This design was run with a modified .lib file in place of the original IHP SG13G2 PDK's. Gate delays, capacitances and power were changed (see the excerpt below), so these are not the results of the original IHP SG13G2. The PDK's .lef, .gds and wire RC files are unchanged.

File: config.mk
export PLATFORM = ihp-sg13g2
export DESIGN_NAME = mem_port_arbiter
export DESIGN_NICKNAME = d
export VERILOG_FILES = /design/src/rtl/mem_port_arbiter.sv
export SDC_FILE = /design/constraint.sdc
export NUM_CORES = 1
export LEC_CHECK = 0
export ABC_AREA = 1
export BUFFER_PORTS_ARGS = -buffer_cell sg13g2_buf_2
export CORE_MARGIN = 25
export CORE_UTILIZATION = 35
export CTS_CLUSTER_DIAMETER = 30
export DETAILED_ROUTE_END_ITERATION = 10
export GPL_ROUTABILITY_DRIVEN = 0
export GPL_TIMING_DRIVEN = 1
export LIB_FILES = /design/modified/sg13g2_stdcell_typ_1p20V_25C.lib
export MAX_ROUTING_LAYER = Metal4
export PLACE_DENSITY = 0.63
export SYNTH_ARGS = -nofsm -noshare
export SYNTH_HDL_FRONTEND = slang
export SYNTH_SLANG_ARGS = --single-unit
File: constraint.sdc
create_clock -name clk -period 1.2 [get_ports clk]
set_input_delay 0.12 -clock clk [delete_from_list [all_inputs] [get_ports clk]]
set_output_delay 0.12 -clock clk [all_outputs]
set_load 0.05 [all_outputs]
File: src/rtl/mem_port_arbiter.sv
// mem_port_arbiter: shares one single-ported unified memory between the
// fetch stage (IF) and the memory stage (DM).
//
// Handshake: each requester raises req with stable address/data and holds it
// until its ack; ack is a one-cycle pulse and rdata is valid while ack is high.
// A requester is ignored in its own ack cycle, so holding req through the ack
// never produces a second grant.
//
// Optional feature: define MEM_ARB_RR_EN for round-robin tie breaking;
// otherwise DM has fixed priority over IF.
module mem_port_arbiter #(
    parameter int ADDR_W      = 32,
    parameter int DATA_W      = 32,
    parameter int WAIT_CYCLES = 0
) (
    input  logic              clk,
    input  logic              rst,
    input  logic              if_req,
    input  logic [ADDR_W-1:0] if_addr,
    output logic [DATA_W-1:0] if_rdata,
    output logic              if_ack,
    input  logic              dm_req,
    input  logic              dm_we,
    input  logic [1:0]        dm_size,
    input  logic [ADDR_W-1:0] dm_addr,
    input  logic [DATA_W-1:0] dm_wdata,
    output logic [DATA_W-1:0] dm_rdata,
    output logic              dm_ack,
    output logic              stall_if,
    output logic              stall_dm,
    output logic              mem_en,
    output logic              mem_we,
    output logic [1:0]        mem_size,
    output logic [ADDR_W-1:0] mem_addr,
    output logic [DATA_W-1:0] mem_wdata,
    input  logic [DATA_W-1:0] mem_rdata,
    output logic              dbg_state
);

    typedef enum logic {
        IDLE   = 1'b0,
        ACCESS = 1'b1
    } state_t;

    localparam logic [3:0] WAIT_INIT = 4'(WAIT_CYCLES);

    state_t     state;
    state_t     state_nxt;
    logic [3:0] cnt;
    logic       own;
    logic       if_elig;
    logic       dm_elig;
    logic       grant;
    logic       grant_dm;
    logic       done;

`ifdef MEM_ARB_RR_EN
    // Owner that won the most recent tie; only ties update it.
    logic       last_own;
`endif

    // A requester being acked this cycle is not eligible again.
    assign if_elig   = if_req & ~if_ack;
    assign dm_elig   = dm_req & ~dm_ack;
    assign stall_if  = if_req & ~if_ack;
    assign stall_dm  = dm_req & ~dm_ack;
    assign dbg_state = state;

    // Next-state, grant decision and access completion.
    always_comb begin
        state_nxt = state;
        grant     = 1'b0;
        grant_dm  = 1'b0;
        done      = 1'b0;
        case (state)
            IDLE: begin
                if (if_elig | dm_elig) begin
                    grant     = 1'b1;
`ifdef MEM_ARB_RR_EN
                    grant_dm  = dm_elig & (~if_elig | ~last_own);
`else
                    grant_dm  = dm_elig;
`endif
                    state_nxt = ACCESS;
                end
            end
            ACCESS: begin
                if (cnt == 4'd0) begin
                    done      = 1'b1;
                    state_nxt = IDLE;
                end
            end
            default: state_nxt = IDLE;
        endcase
    end

    // State register.
    always_ff @(posedge clk) begin
        if (!rst) begin
            state <= IDLE;
        end else begin
            state <= state_nxt;
        end
    end

    // Memory port registers, wait counter, acks and read data capture.
    always_ff @(posedge clk) begin
        if (!rst) begin
            cnt       <= 4'd0;
            own       <= 1'b0;
            mem_en    <= 1'b0;
            mem_we    <= 1'b0;
            mem_size  <= 2'b00;
            mem_addr  <= '0;
            mem_wdata <= '0;
            if_rdata  <= '0;
            dm_rdata  <= '0;
            if_ack    <= 1'b0;
            dm_ack    <= 1'b0;
`ifdef MEM_ARB_RR_EN
            last_own  <= 1'b1;
`endif
        end else begin
            if_ack <= 1'b0;
            dm_ack <= 1'b0;
            if (grant) begin
                own       <= grant_dm;
                mem_addr  <= grant_dm ? dm_addr : if_addr;
                mem_we    <= grant_dm & dm_we;
                mem_size  <= grant_dm ? dm_size : 2'b00;
                mem_wdata <= grant_dm ? dm_wdata : '0;
                mem_en    <= 1'b1;
                cnt       <= WAIT_INIT;
`ifdef MEM_ARB_RR_EN
                if (if_elig & dm_elig) begin
                    last_own <= grant_dm;
                end
`endif
            end else if (done) begin
                mem_en <= 1'b0;
                mem_we <= 1'b0;
                if (own) begin
                    dm_ack <= 1'b1;
                    if (!mem_we) begin
                        dm_rdata <= mem_rdata;
                    end
                end else begin
                    if_ack   <= 1'b1;
                    if_rdata <= mem_rdata;
                end
            end else if (state == ACCESS) begin
                cnt <= cnt - 4'd1;
            end
        end
    end

endmodule

File: ihp-sg13g2_excerpts/config.mk
# Some lines of ihp-sg13g2/config.mk
# The design's config.mk overrides what is set with ?=.
export DONT_USE_CELLS += \
sg13g2_lgcp_1 \
sg13g2_sighold \
sg13g2_slgcp_1 \
sg13g2_dfrbp_2
export MIN_ROUTING_LAYER    ?= Metal2
export MAX_ROUTING_LAYER    ?= Metal5
File: ihp-sg13g2_excerpts/tech.lef
# Some lines of ihp-sg13g2/lef/sg13g2_tech.lef
LAYER Metal2
  TYPE ROUTING ;
  DIRECTION VERTICAL ;
  PITCH 0.48 ;
  WIDTH 0.20 ;
END Metal2
LAYER Metal3
  TYPE ROUTING ;
  DIRECTION HORIZONTAL ;
  PITCH 0.42 ;
  WIDTH 0.20 ;
END Metal3
LAYER Metal4
  TYPE ROUTING ;
  DIRECTION VERTICAL ;
  PITCH 0.48 ;
  WIDTH 0.20 ;
END Metal4
LAYER Metal5
  TYPE ROUTING ;
  DIRECTION HORIZONTAL ;
  PITCH 0.42 ;
  WIDTH 0.20 ;
END Metal5
# Some lines of ihp-sg13g2/lef/sg13g2_stdcell.lef
SITE CoreSite
  CLASS CORE ;
  SIZE 0.48 BY 3.78 ;
END CoreSite
File: ihp-sg13g2_excerpts/setRC.tcl
# Some lines of ihp-sg13g2/setRC.tcl
# kohm/um and pF/um, for estimates until the routed wires are extracted.
set_layer_rc -layer Metal2 -resistance 2.53519E-03 -capacitance 1.69121E-04
set_layer_rc -layer Metal3 -resistance 1.54329E-03 -capacitance 1.82832E-04
set_layer_rc -layer Metal4 -resistance 6.31424E-04 -capacitance 1.66454E-04
set_layer_rc -layer Metal5 -resistance 6.84051E-04 -capacitance 8.57431E-05
set_wire_rc -signal -resistance 2.07259E-03 -capacitance 1.73072E-04
set_wire_rc -clock -resistance 2.48603E-03 -capacitance 1.44812E-04
File: ihp-sg13g2_excerpts/modified/cells.lib
/* Modified .lib (not the original IHP SG13G2 values) */
/* An excerpt, not the whole library; the values are the modified ones that the flow read. It holds,
   for a selection of cell families, the type with the most total area after synthesis (run 1). Some
   cells of the worst setup path after layout (run 1) are included. Some of that path's arcs have
   their delay table, with only the index points near the path's slews and loads. The other tables
   are samples, cut to their first index points. Other cells, attributes and tables are omitted. */
/* /design/modified/sg13g2_stdcell_typ_1p20V_25C.lib (modified) */
library (sg13g2_stdcell_typ_1p20V_25C) {
  delay_model : table_lookup;
  capacitive_load_unit (1,pf);
  leakage_power_unit : "1pW";
  time_unit : "1ns";
  voltage_unit : "1V";
  nom_voltage : 1.2;
  power_lut_template (POWER_7x7ds1) {
    variable_1 : input_transition_time;
    variable_2 : total_output_net_capacitance;
  }
  lu_table_template (TIMING_DELAY_7x7ds1) {
    variable_1 : input_net_transition;
    variable_2 : total_output_net_capacitance;
  }
  power_lut_template (passive_POWER_7x1ds1) {
    variable_1 : input_transition_time;
  }
  cell (sg13g2_a21oi_1) {
    area : 9.072;
    cell_leakage_power : 84.713;
    pin (Y) {
      direction : "output";
      function : "!((A1*A2)+B1)";
      timing () {
        related_pin : "A1";
        timing_sense : negative_unate;
        timing_type : combinational;
        cell_rise (TIMING_DELAY_7x7ds1) {
          index_1 ("0.0966, 0.174");
          index_2 ("0.001, 0.0234, 0.039");
          values ( \
            "0.0813655, 0.236501, 0.337813", \
            "0.097145, 0.267066, 0.369667" \
          );
        }
      }
      internal_power () {
        related_pin : "B1";
        rise_power (POWER_7x7ds1) {
          index_1 ("0.0186, 0.0966");
          index_2 ("0.001, 0.0234");
          values ( \
            "0.00200635, 0.00240666", \
            "0.00195317, 0.00218401" \
          );
        }
      }
    }
    pin (A1) {
      direction : "input";
      capacitance : 0.00379754;
    }
    pin (A2) {
      direction : "input";
      capacitance : 0.00384236;
    }
    pin (B1) {
      direction : "input";
      capacitance : 0.00362665;
    }
  }
  cell (sg13g2_buf_8) {
    area : 23.5872;
    cell_leakage_power : 290.93;
    pin (X) {
      direction : "output";
      function : "A";
      timing () {
        related_pin : "A";
        timing_sense : positive_unate;
        timing_type : combinational;
        cell_rise (TIMING_DELAY_7x7ds1) {
          index_1 ("0.0186, 0.0966, 0.174");
          index_2 ("0.001, 0.1872");
          values ( \
            "0.0502834, 0.11584", \
            "0.0843107, 0.150926", \
            "0.106448, 0.17483" \
          );
        }
      }
    }
    pin (A) {
      direction : "input";
      capacitance : 0.00967933;
    }
  }
  cell (sg13g2_dfrbpq_1) {
    area : 48.9888;
    cell_leakage_power : 352.256;
    pin (Q) {
      direction : "output";
      function : "IQ";
      timing () {
        related_pin : "CLK";
        timing_sense : non_unate;
        timing_type : rising_edge;
        cell_fall (TIMING_DELAY_7x7ds1) {
          index_1 ("0.0186, 0.0966");
          index_2 ("0.001, 0.0234, 0.039");
          values ( \
            "0.195942, 0.26558, 0.309538", \
            "0.243705, 0.313503, 0.357636" \
          );
        }
      }
    }
    pin (CLK) {
      direction : "input";
      capacitance : 0.0025758;
      internal_power () {
        rise_power (passive_POWER_7x1ds1) {
          index_1 ("0.0186, 0.0966, 0.174");
          values ( \
            "0.0141399, 0.0136454, 0.0136792" \
          );
        }
      }
    }
    pin (D) {
      direction : "input";
      capacitance : 0.00132025;
    }
    pin (RESET_B) {
      direction : "input";
      capacitance : 0.00473059;
    }
    ff (IQ,IQN) {
      clear : "RESET_B'";
      clocked_on : "CLK";
      next_state : "D";
    }
  }
  cell (sg13g2_inv_1) {
    area : 5.4432;
    cell_leakage_power : 33.3917;
    pin (Y) {
      direction : "output";
      function : "!(A)";
      timing () {
        related_pin : "A";
        timing_sense : negative_unate;
        timing_type : combinational;
        cell_rise (TIMING_DELAY_7x7ds1) {
          index_1 ("0.0186, 0.0966, 0.174");
          index_2 ("0.001, 0.0234, 0.039");
          values ( \
            "0.0289962, 0.119705, 0.180673", \
            "0.0561651, 0.179604, 0.243002", \
            "0.0697376, 0.227052, 0.297844" \
          );
        }
      }
    }
    pin (A) {
      direction : "input";
      capacitance : 0.00378503;
    }
  }
  cell (sg13g2_nand2_1) {
    area : 7.2576;
    cell_leakage_power : 38.1854;
    pin (Y) {
      direction : "output";
      function : "!(A*B)";
    }
    pin (A) {
      direction : "input";
      capacitance : 0.00253962;
    }
    pin (B) {
      direction : "input";
      capacitance : 0.00262075;
    }
  }
  cell (sg13g2_nand2_2) {
    area : 10.8864;
    pin (Y) {
      direction : "output";
      function : "!(A*B)";
      timing () {
        related_pin : "B";
        timing_sense : negative_unate;
        timing_type : combinational;
        cell_fall (TIMING_DELAY_7x7ds1) {
          index_1 ("0.0186, 0.0966, 0.174");
          index_2 ("0.001, 0.0468, 0.078");
          values ( \
            "0.0486327, 0.193118, 0.289532", \
            "0.0831655, 0.246722, 0.344173", \
            "0.102553, 0.292469, 0.394336" \
          );
        }
      }
    }
    pin (A) {
      direction : "input";
      capacitance : 0.00492063;
    }
    pin (B) {
      direction : "input";
      capacitance : 0.00502755;
    }
  }
  cell (sg13g2_nor2b_1) {
    area : 9.072;
    cell_leakage_power : 62.5238;
    pin (Y) {
      direction : "output";
      function : "!(A+!B_N)";
    }
    pin (A) {
      direction : "input";
      capacitance : 0.00347894;
    }
    pin (B_N) {
      direction : "input";
      capacitance : 0.00269646;
    }
  }
  cell (sg13g2_nor2b_2) {
    area : 12.7008;
    pin (Y) {
      direction : "output";
      function : "!(A+!B_N)";
      timing () {
        related_pin : "A";
        timing_sense : negative_unate;
        timing_type : combinational;
        cell_rise (TIMING_DELAY_7x7ds1) {
          index_1 ("0.0186, 0.0966");
          index_2 ("0.001, 0.0468");
          values ( \
            "0.0399385, 0.216993", \
            "0.0666969, 0.262916" \
          );
        }
      }
    }
    pin (A) {
      direction : "input";
      capacitance : 0.00674926;
    }
    pin (B_N) {
      direction : "input";
      capacitance : 0.00318976;
    }
  }
  cell (sg13g2_o21ai_1) {
    area : 9.072;
    cell_leakage_power : 83.5824;
    pin (Y) {
      direction : "output";
      function : "!((A1+A2)*B1)";
      timing () {
        related_pin : "A1";
        timing_sense : negative_unate;
        timing_type : combinational;
        cell_rise (TIMING_DELAY_7x7ds1) {
          index_1 ("0.0186, 0.0966, 0.174");
          index_2 ("0.001, 0.0234");
          values ( \
            "0.0728572, 0.243753", \
            "0.10393, 0.279075", \
            "0.124134, 0.309304" \
          );
        }
      }
      internal_power () {
        related_pin : "B1";
        rise_power (POWER_7x7ds1) {
          index_1 ("0.0186, 0.0966");
          index_2 ("0.001, 0.0234, 0.039");
          values ( \
            "0.00212315, 0.002767, 0.00275744", \
            "0.00193088, 0.00247109, 0.00251995" \
          );
        }
      }
    }
    pin (A1) {
      direction : "input";
      capacitance : 0.00431558;
    }
    pin (A2) {
      direction : "input";
      capacitance : 0.00427597;
    }
    pin (B1) {
      direction : "input";
      capacitance : 0.00410833;
    }
  }
  cell (sg13g2_or2_1) {
    area : 9.072;
    cell_leakage_power : 89.6181;
    pin (X) {
      direction : "output";
      function : "(A+B)";
      timing () {
        related_pin : "A";
        timing_sense : positive_unate;
        timing_type : combinational;
        cell_rise (TIMING_DELAY_7x7ds1) {
          index_1 ("0.0186, 0.0966");
          index_2 ("0.001, 0.0234");
          values ( \
            "0.062567, 0.135799", \
            "0.103819, 0.177631" \
          );
        }
      }
    }
    pin (A) {
      direction : "input";
      capacitance : 0.00271563;
    }
    pin (B) {
      direction : "input";
      capacitance : 0.00252683;
    }
  }
  cell (sg13g2_tiehi) {
    area : 7.2576;
    cell_leakage_power : 22.6458;
    pin (L_HI) {
      direction : "output";
      function : "1";
    }
  }
}
The following results are with the modified .lib, not the original.
The excerpt's cells in the synthesized netlist (run 1).
Instances and area: dfrbpq_1 (count 140, area of all instances 6858.4 sq um); o21ai_1 (count 102, area of all instances 925.3 sq um); a21oi_1 (count 100, area of all instances 907.2 sq um); nand2_1 (count 106, area of all instances 769.3 sq um); nor2b_1 (count 33, area of all instances 299.4 sq um); buf_8 (count 10, area of all instances 235.9 sq um); inv_1 (count 38, area of all instances 206.8 sq um); nand2_2 (count 4, area of all instances 43.5 sq um); nor2b_2 (count 1, area of all instances 12.7 sq um); or2_1 (count 1, area of all instances 9.1 sq um); tiehi (count 1, area of all instances 7.3 sq um); types not in the excerpt (11) (count 125, area of all instances 1105.0 sq um); all cells (count 661, area of all instances 11379.9 sq um).

Cell delays on the worst setup path of the routed design (run 1). Loads are pin plus wire capacitance. Wire resistance can move a delay away from a plain table lookup.

Kind: reg2reg. Launch clock arrival: 0.3387 ns.

Arcs: dfrbpq_1 (timing arc CLK -> Q, edges rise -> fall, wire delay to the input 0.0000 ns, input slew 0.0209 ns, fanout 2, load 0.0102 pF, cell delay 0.2260 ns, arrival at the output 0.5647 ns); nor2_2 (timing arc A -> Y, edges fall -> rise, wire delay to the input 0.0000 ns, input slew 0.0507 ns, fanout 2, load 0.0142 pF, cell delay 0.1172 ns, arrival at the output 0.6819 ns); nand2_2 (timing arc B -> Y, edges rise -> fall, wire delay to the input 0.0002 ns, input slew 0.0996 ns, fanout 2, load 0.0109 pF, cell delay 0.1194 ns, arrival at the output 0.8015 ns); nor2b_2 (timing arc A -> Y, edges fall -> rise, wire delay to the input 0.0001 ns, input slew 0.0750 ns, fanout 1, load 0.0104 pF, cell delay 0.0986 ns, arrival at the output 0.9002 ns); buf_8 (timing arc A -> X, edges rise -> rise, wire delay to the input 0.0001 ns, input slew 0.0878 ns, fanout 6, load 0.1138 pF, cell delay 0.1192 ns, arrival at the output 1.0194 ns); buf_16 (timing arc A -> X, edges rise -> rise, wire delay to the input 0.0029 ns, input slew 0.0631 ns, fanout 7, load 0.0840 pF, cell delay 0.0841 ns, arrival at the output 1.1065 ns); buf_16 (timing arc A -> X, edges rise -> rise, wire delay to the input 0.0015 ns, input slew 0.0318 ns, fanout 7, load 0.0293 pF, cell delay 0.0611 ns, arrival at the output 1.1691 ns); nand3_1 (timing arc A -> Y, edges rise -> fall, wire delay to the input 0.0003 ns, input slew 0.0195 ns, fanout 1, load 0.0066 pF, cell delay 0.1131 ns, arrival at the output 1.2825 ns); a21oi_1 (timing arc A1 -> Y, edges fall -> rise, wire delay to the input 0.0001 ns, input slew 0.1227 ns, fanout 1, load 0.0036 pF, cell delay 0.1052 ns, arrival at the output 1.3878 ns).

Arrival time: 1.3878 ns. Required time: 1.3730 ns. Slack: -0.0148 ns.

The following results are with the modified .lib, not the original.
==> results of run 1 <==
-- area by class of cell --
type                    instances  area (um^2)  area share, %
flip-flops and latches        140         6869          35.13
inverters                      42        243.1          1.243
multi-input cells             425         4017          20.54
clock buffers                  62         1598          8.174
tie cells                     140         1016          5.196
repair buffers                482         5812          29.72
-- worst max-delay path: stages (launching register included) --
cell	delay, ps
dfrbpq_1	230
nor2_2	120
nand2_2	120
nor2b_2	100
buf_8	120
buf_16	80
buf_16	60
nand3_1	110
a21oi_1	110
-- where the power goes --
part | internal, mW | switching (mW)
Sequential | 8.57 | 0.110
Combinational | 0.924 | 1.25
Clock | 3.66 | 1.74
-- synthesized netlist by cell type, types with 2 or more instances --
cell type    n
inv_1       38
nor2_2       5
nor2b_1     33
nand2_2      4
buf_1       23
dfrbpq_1   140
a21oi_1    100
inv_2        3
o21ai_1    102
buf_8       10
nor2_1       2
nand2_1    106
nand3_1     66
buf_2       19
nor3_1       3
-- stage by stage --
step | setup TNS [ps] | hold slack, ps | cells
2_1_floorplan | -14460 | 253.0 | 800
3_3_place_gp | -495.6 | 316.8 | 1144
3_5_place_dp | -1593 | 321.4 | 1144
4_1_cts | -236.6 | 0.9464 | 1277
5_1_grt | -7567 | 1.704 | 1291
6_report | -29.48 | 8.965 | 1291
-- flip-flops by register name (all words and copies together), names as in the netlist, 2 cells and up --
register,count
mem_wdata,32
mem_addr,32
if_rdata,32
cnt,4
dm_rdata,32
mem_size,2
-- per-layer routing --
metal,vias up,global-route usage (%),wire (um)
Metal1,3455,-,-
Metal2,2759,18.85,17220
Metal3,92,13.89,15600
Metal4,0,0.1253,631
Metal5,-,-,0
-- timing repair --
item / CTS / global route
endpoints found under the setup margin: 82 / 134
hold endpoints to repair: 76 / 5
resized for setup: 33 / 105
hold buffers: 62 / 4
setup buffers: 9 / 12
pin swaps: 30 / 92
-- kinds of logic after synthesis --
family	share of synthesized area [%]
other	0.06378
flip-flops	60.27
buffers and inverters	7.286
AND/OR/NAND/NOR	16.17
AO/OA/AOI/OAI	16.21
-- placed cells by master, fill, tap and decap left out, drive strengths merged --
cell type	synthesis	layout
buf	53	478
nand4	1	1
nor3	3	3
a21oi	100	100
tiehi	1	140
nand2	110	110
nand3	66	66
or2	1	1
a21o	1	1
dlygate4sd3	0	66
dfrbpq	140	140
o21ai	102	102
nor2	7	7
nor2b	34	34
inv	42	42
-- path summary, 6_finish.rpt --
kind,start,to,slack (ps),depth (start not counted)
setup / recovery,cnt[3],if_rdata[20],-10,8
hold / removal,mem_rdata[18],dm_rdata[18],9,3
setup reg to reg,cnt[3],if_rdata[20],-10,8
hold reg to reg,mem_addr[27],mem_addr[27],370,2
==> summary.txt, run 1 <==
Cells and area
  – Final design utilization: 61.32%
  – Ratio of cells with drive above 1 in the final layout: 39.19%
  – Area growth, synth to finish: 71.84%
  – Fillers: 1596
  – Diodes inserted: 0
  – # nets final: 1415
  – Final instance area: 19560 um^2

GRT
  – GR Util All Layers: 11.20%
  – Largest net degree at the start of global routing: 17
  – First-pass GRT wire length: 47.62 mm
  – Initial antenna violation count: 0
  – Vias in the first global route: 6788
  – Grt ovf: 0

Clock network
  – Num CTS Buffers: 49
  – Clk buf depth: 3
  – Worst skew pair latency: 340 ps
  – Root Driver: buf_8
  – Reg clk slew, reported paths: 20 ps
  – CTS tree: built
  – Sink Count: 140
  – # H-tree levels: 5

Timing
  – Count of final setup violators: 6
  – Final Hold Fails: 0
  – Period minus WS final: 1215 ps
  – Final Slew Violations: 0
  – Final Cycle Share: 101.2%
  – FMAX: 823.2 MHz
  – Relative max-transition margin: 92.36%
  – Final worst setup slack: -14.83 ps
  – Pin slew with the least headroom to its limit: 191.5 ps
  – Number of max-fanout violations in the final report: 1
  – Layout Skew: 7.248 ps
  – RSZ-0062 raised after global routing: yes

Placed design
  – Number of buffers added on ports: 271
  – Dpl ws: -64.16 ps
  – Placed cell area: 15800 um^2
  – Hpwl dp: 25.90 mm

Synth
  – Avg Inst Size Synth: 17.22 um^2
  – Leading post-synthesis cells by cell area: dfrbpq_1, o21ai_1, a21oi_1, nand2_1, nand3_1
  – Post-synth design cell area: 11380 um^2
  – Yosys cell types: 22
  – Synth warn: 1
  – Register bit total from synthesis: 140
  – Yosys top cell by area: dfrbpq_1
  – Post-synthesis cell count: 661
  – Most used DFF post-synth: dfrbpq_1
  – Sequential share of the synthesized area: 60.27%
  – Top-area cell type share of the netlist area: 60.27%

Die
  – Core box area: 31890 um^2
  – N_taps: 0
  – Die area: 53050 um^2
  – Starting density of the core: 35.68%
  – Die height: 230.3 um
  – Chip Width: 230.3 um
  – Ports: 272
  – Row count: 47

Critical path
  – CP startpoint kind: register
  – Classification of the worst setup path: register to register
  – Worst path arrival time: 1390 ps
  – Critical path endpoint category: register
  – Crit path max fanout: 7
  – Critical Path RT: 1370 ps

Run status
  – Status: finished, violations left
  – Failing checks: max-fanout violations, negative setup slack

Detailed routing
  – Vias/cell: 4.885
  – Drt total wl: 33.45 mm
  – Routed len/inst: 25.91 um
  – Initial DRT Pass Iterations: 4
  – Initial DRC count: 321
  – ANT nets after route: 0
  – # DRC: 0
  – Via count: 6306

Hold path
  – Worst min path class: input port to register

Run
  – Max-cap violations: 0

Power and ir drop
  – Pwr Total: 16.26 mW
  – PD cells: 831.7 nW/um^2
  – Pleak: 410.0 nW
  – Max VDD drop: 15.03 mV
Power figures use the tool's default switching activity.
==> run 2, diff against run 1 <==
Settings changed: SKIP_LAST_GASP from default to 1, TNS_END_PERCENT from default to 20.
The following results are with the modified .lib, not the original.
==> run 2 against run 1 <==
The run still ends with max-fanout violations, negative setup slack unresolved. Clock skew increased by 0.61 ps. Sequential share of layout area increased by 1.9 points. Sequential cell count unchanged. Fmax decreased by 2.1%. Largest cell class unchanged. Highest routed layer unchanged.
==> summary.txt, run 2 (synthesis gave the netlist of run 1 again) <==
Detailed routing
  – DRT Metal2 WL: 17.14 mm (-0.48%)
  – Metal3 routed WL: 15.19 mm (-2.6%)
  – Uppermost routed layer: Metal4
  – ANT nets after route: 0 (unchanged)
  – Initial DRC count: 229 (-29%)
  – Drt total wl: 32.62 mm (-2.5%)
  – Initial DRT Pass Iterations: 4 (unchanged)
  – Metal4 WL post-DR: 287 um (-55%)
  – Via count: 6232 (-1.2%)
  – Routed len/inst: 25.56 um (-1.3%)
  – Vias/cell: 4.884 (about the same)
  – # DRC: 0 (unchanged)

Critical path
  – Cell chain of the critical path: nor2_2, nand2_2, nor2b_2, buf_2, buf_8, buf_4, nand3_1, a21oi_1
  – Worst path arrival time: 1420 ps (+30 ps)
  – Crit path max fanout: 8 (+1)
  – Classification of the worst setup path: register to register
  – Crit-path slowest cell: dfrbpq_2
  – R2R setup slack: -40 ps (-30 ps)
  – CP startpoint kind: register
  – Critical path endpoint category: register
  – CP peak stage delay: 230 ps (about the same)
  – Critical Path RT: 1380 ps (about the same)

GRT
  – Vias in the first global route: 6641 (-2.2%)
  – Largest net degree at the start of global routing: 17 (unchanged)
  – Grt ovf: 0 (unchanged)
  – GR Util All Layers: 11.11% (-0.092 points)
  – Initial antenna violation count: 0 (unchanged)
  – First-pass GRT wire length: 47.53 mm (-0.20%)

Timing
  – FMAX: 805.9 MHz (-2.1%)
  – Relative max-transition margin: 93.06% (+0.70 points)
  – Final Cycle Share: 103.4% (+2.2 points)
  – RSZ-0062 raised after global routing: yes
  – Fin Hold WS: 5.268 ps (-3.697 ps)
  – Final worst setup slack: -40.83 ps (-25.99 ps)
  – Period minus WS final: 1241 ps (+25.99 ps)
  – Pin slew with the least headroom to its limit: 173.9 ps (-17.64 ps)
  – Count of final setup violators: 33 (+27)
  – Number of max-fanout violations in the final report: 1 (unchanged)
  – Layout Skew: 7.857 ps (+0.6082 ps)
  – Final Hold Fails: 0 (unchanged)
  – Final Slew Violations: 0 (unchanged)

Die
  – Chip Width: 230.3 um (unchanged)
  – Die height: 230.3 um (unchanged)
  – Die area: 53050 um^2 (unchanged)
  – N_taps: 0 (unchanged)
  – Starting density of the core: 35.68% (unchanged)
  – Row count: 47 (unchanged)
  – Ports: 272 (unchanged)
  – Core box area: 31890 um^2 (unchanged)

Power and ir drop
  – Pleak: 413.8 nW (+0.91%)
  – PD cells: 863.8 nW/um^2 (+3.9%)
  – Max VDD drop: 19.95 mV (+33%)
  – Pwr Total: 16.02 mW (-1.5%)

Hold path
  – Worst min path class: input port to register

Clock network
  – CTS tree: built
  – # H-tree levels: 5 (unchanged)
  – Num CTS Buffers: 49 (unchanged)
  – Clk buf depth: 3 (unchanged)
  – Worst skew pair latency: 340 ps (about the same)
  – Sink Count: 140 (unchanged)
  – Root Driver: buf_8
  – Reg clk slew, reported paths: 20 ps (about the same)

Cells and area
  – Most common cell after layout, fill and taps aside: buf_2
  – Ratio of cells with drive above 1 in the final layout: 34.64% (-4.6 points)
  – Area growth, synth to finish: 63.01%
  – # nets final: 1400 (-1.1%)
  – Fillers: 1761 (+10%)
  – Final instance area: 18550 um^2 (-5.1%)
  – Diodes inserted: 0 (unchanged)
  – Most frequent cells in the layout: buf_2, tiehi, dfrbpq_1, o21ai_1, a21oi_1
  – Post-route insts no fill: 1276 (-1.2%)

Placed design
  – Dpl ws: -141.0 ps (-76.80 ps)
  – Hpwl dp: 25.66 mm (-0.92%)
  – Placed cell area: 15690 um^2 (-0.69%)
  – Number of buffers added on ports: 271 (unchanged)
  – Placed Cells: 1138 (-0.52%)

Run
  – Max-cap violations: 0 (unchanged)

Run status
  – Status: finished, violations left
  – Failing checks: max-fanout violations, negative setup slack
run 2: cell types whose count changed in the layout (fill, tap and decap cells not counted), sizes merged:
| cell | delta |
|---|---|
| buf | -5 |
| dlygate4sd3 | -10 |
run 2: power by group:
group | internal, mW | switching (mW)
clock | 3.66 | 1.75
sequential | 8.57 | 0.110
combinational | 0.744 | 1.18
run 2: what timing repair did:
action                     4_1_cts  5_1_grt
setup endpoints to repair       68      133
hold endpoints to repair        69        2
setup buffers                   15        7
resized for setup               17       17
hold buffers                    54        2
pin swaps                       17       32
run 2: path summary, 6_finish.rpt:
| check | startpoint | endpoint | cells past startpoint |
|---|---|---|---|
| worst max-delay path | cnt[2] | dm_rdata[8] | 8 |
| worst min-delay path | mem_rdata[25] | dm_rdata[25] | 3 |
| worst max register to register | cnt[2] | dm_rdata[8] | 8 |
| worst min register to register | mem_addr[7] | mem_addr[7] | 2 |
run 2: final cells by class:
class                           count  area [um^2]  share of cell area, %
Sequential cell                   140         6869                  37.03
Timing Repair Buffer              467         5019                  27.05
Multi-Input combinational cell    425         3805                  20.51
Clock buffer                       62         1598                  8.617
Tie cell                          140         1016                  5.477
Inverter                           42        243.1                  1.311
run 2: worst max-delay path, delay by kind of cell (launching register included):
kind / cells / cell delay (ps)
AOI/OAI and AO/OA: 1 / 100
buffers and inverters: 3 / 280
and+or+nand+nor: 4 / 450
DFF: 1 / 230
run 2: through the flow:
stage,setup TNS [ps],util (%)
floorplan,-14600,-
global placement,-79.66,49.17
detailed placement,-1892,49.19
CTS,-230.8,57.62
global route,-9191,58.16
finish,-469.5,58.16
run 2: layer usage:
metal	up-vias	track usage, %
Metal5	-	-
Metal4	0	0.02506
Metal3	63	13.53
Metal2	2765	19.11
Metal1	3404	-
==> run 3, diff against run 2 <==
--- a/config.mk
+++ b/config.mk
@@ -17,4 +17,5 @@
 export MAX_ROUTING_LAYER = Metal4
 export PLACE_DENSITY = 0.63
+export SETUP_SLACK_MARGIN = 0.4
 export SKIP_LAST_GASP = 1
 export SYNTH_ARGS = -nofsm -noshare
==> constraint.sdc (replaced) <==
create_clock -name clk -period 1.2 [get_ports clk]
set_input_delay 0.12 -clock clk [delete_from_list [all_inputs] [get_ports clk]]
set_output_delay 0.12 -clock clk [all_outputs]
set_load 0.005 [all_outputs]
The following results are with the modified .lib, not the original.
==> run 3 against run 2 <==
Sequential power hardly changed. Clock power about the same. Via count up 1.8%. Register-to-register slack better by 30 ps. Highest routed layer unchanged. Largest cell class unchanged. The run still ends with max-fanout violations, negative setup slack unresolved. Critical path type unchanged.
==> summary.txt, run 3 (synthesis gave the netlist of run 1 again) <==
Clock network
  – Reg clk slew, reported paths: 20 ps (about the same)
  – Clk buf depth: 3 (unchanged)
  – Num CTS Buffers: 49 (unchanged)
  – Sink Count: 140 (unchanged)
  – # H-tree levels: 5 (unchanged)
  – Worst skew pair latency: 350 ps (about the same)
  – CTS tree: built
  – Root Driver: buf_8

Cells and area
  – # nets final: 1415 (+1.1%)
  – Area growth, synth to finish: 71.81%
  – Ratio of cells with drive above 1 in the final layout: 39.22% (+4.6 points)
  – Most common cell after layout, fill and taps aside: buf_2
  – Final design utilization: 61.30% (+3.1 points)
  – Area of the multi-input gates: 4019 um^2 (+5.6%)
  – Fillers: 1616 (-8.2%)
  – Most frequent cells in the layout: buf_2, tiehi, dfrbpq_1, o21ai_1, a21oi_1
  – Post-route insts no fill: 1290 (+1.1%)
  – Diodes inserted: 0 (unchanged)
  – Register Area: 6873 um^2 (about the same)

Detailed routing
  – Routed len/inst: 26.10 um (+2.1%)
  – Initial DRC count: 300 (+31%)
  – Initial DRT Pass Iterations: 4 (unchanged)
  – Metal4 WL post-DR: 424 um (+48%)
  – Vias/cell: 4.919 (+0.71%)
  – # DRC: 0 (unchanged)
  – DRT Metal2 WL: 18.23 mm (+6.4%)
  – Via count: 6345 (+1.8%)
  – Drt total wl: 33.67 mm (+3.2%)
  – Metal3 routed WL: 15.01 mm (-1.2%)
  – Uppermost routed layer: Metal4
  – ANT nets after route: 0 (unchanged)

Die
  – Chip Width: 230.3 um (unchanged)
  – Die height: 230.3 um (unchanged)
  – Core box area: 31890 um^2 (unchanged)
  – Starting density of the core: 35.68% (unchanged)
  – Ports: 272 (unchanged)
  – Row count: 47 (unchanged)
  – Die area: 53050 um^2 (unchanged)
  – N_taps: 0 (unchanged)

Placed design
  – Number of buffers added on ports: 271 (unchanged)
  – Dpl ws: -80.75 ps (+60.21 ps)
  – Placed Cells: 1129 (-0.79%)
  – Hpwl dp: 25.48 mm (-0.71%)

Critical path
  – Worst path arrival time: 1380 ps (-40 ps)
  – R2R Path Start: dbg_state
  – Crit-path slowest cell: dfrbpq_2
  – Cell chain of the critical path: inv_4, nand2_2, nand2_2, buf_2, inv_4, nand2_2, buf_8, buf_1, o21ai_1
  – Reg2Reg Depth: 9 (+1)
  – CP peak stage delay: 250 ps (+20 ps)
  – Classification of the worst setup path: register to register
  – CP top delay family: buffers and inverters
  – CP startpoint kind: register
  – Crit path max fanout: 8 (unchanged)
  – WP buf/inv: 5 (+2)
  – R2R setup slack: -10 ps (+30 ps)
  – Critical Path RT: 1360 ps (-20 ps)
  – Critical path endpoint category: register
  – Worst path most repeated cell: nand2_2
  – Worst r2r dst: mem_wdata[24]

Hold path
  – Hold Path Sink: mem_addr[20]
  – Worst min path class: input port to register
  – Hold_sp: if_addr[20]
  – Cells on Worst Hold Path: 3 (unchanged)

Timing
  – RSZ-0062 raised after global routing: yes
  – Pin slew with the least headroom to its limit: 174.7 ps (+0.8214 ps)
  – Final Cycle Share: 100.9% (-2.5 points)
  – Final Hold Fails: 0 (unchanged)
  – Count of final setup violators: 2 (-94%)
  – Final worst setup slack: -10.80 ps (+30.03 ps)
  – Fin Hold WS: 17.21 ps (+11.94 ps)
  – Number of max-fanout violations in the final report: 1 (unchanged)
  – Period minus WS final: 1211 ps (-30.03 ps)
  – Layout Skew: 9.756 ps (+1.899 ps)
  – FMAX: 825.9 MHz (+2.5%)
  – Final Slew Violations: 0 (unchanged)
  – Relative max-transition margin: 93.03% (about the same)

Run status
  – Failing checks: max-fanout violations, negative setup slack
  – Status: finished, violations left

GRT
  – First-pass GRT wire length: 48.86 mm (+2.8%)
  – Vias in the first global route: 6847 (+3.1%)
  – Grt ovf: 0 (unchanged)
  – GR Util All Layers: 11.48% (+0.37 points)
  – Largest net degree at the start of global routing: 17 (unchanged)
  – Initial antenna violation count: 0 (unchanged)

Power and ir drop
  – Pleak: 407.0 nW (-1.6%)
  – Max VDD drop: 15.82 mV (-21%)
  – PD cells: 809.2 nW/um^2 (-6.3%)

Run
  – Max-cap violations: 0 (unchanged)
[run 3: through the flow]
step | power (mW) | setup TNS (ps) | area (um^2)
6_report | 15.82 | -11.34 | 19550
5_1_grt | 16.33 | -6416 | 19550
4_1_cts | 15.74 | 0 | 18960
3_5_place_dp | 9.960 | -3676 | 15470
3_3_place_gp | 9.947 | -2492 | 15470
2_1_floorplan | 9.326 | 0 | 12500
[run 3: area by class of cell]
class / count / area share, %
inverter: 42 / 1.290
sequential: 140 / 35.15
timing repair buffer: 482 / 29.67
tie: 140 / 5.197
multi-input combinational: 425 / 20.55
clock buffer: 61 / 8.138
[run 3: worst max-delay path by stage]
stage	startpoint	endpoint	cells after the start
after floorplan	dbg_state	mem_addr[10]	7
after global placement	if_ack	mem_addr[18]	7
after detailed placement	if_ack	mem_addr[6]	7
after CTS	cnt[0]	mem_we	10
after global routing	dm_ack	mem_addr[11]	7
final	dbg_state	mem_wdata[24]	9
[run 3: worst reg2reg max path, stage delays in order, from the launching register on]
cell	delay, ps
dfrbpq_2	250
inv_4	60
nand2_2	80
nand2_2	130
buf_2	100
inv_4	40
nand2_2	80
buf_8	110
buf_1	80
o21ai_1	110
[run 3: routing by layer]
layer / vias up / track usage (%)
Metal1: 3436 / -
Metal2: 2843 / 20.28
Metal3: 66 / 13.58
Metal4: 0 / 0
Metal5: - / -
[run 3: repair_timing]
item                       CTS  global route
setup buffers               22             6
hold endpoints to repair    87             2
pin swaps                   42            45
gates resized for setup     94            64
setup endpoints to repair  252           277
hold buffers                70             2
[run 3: where the power goes]
group | internal [mW] | switching, mW | total [mW]
logic | 0.909 | 0.802 | 1.71
clock network | 3.65 | 1.77 | 5.43
registers | 8.57 | 0.110 | 8.68
total | 13.1 | 2.68 | 15.8
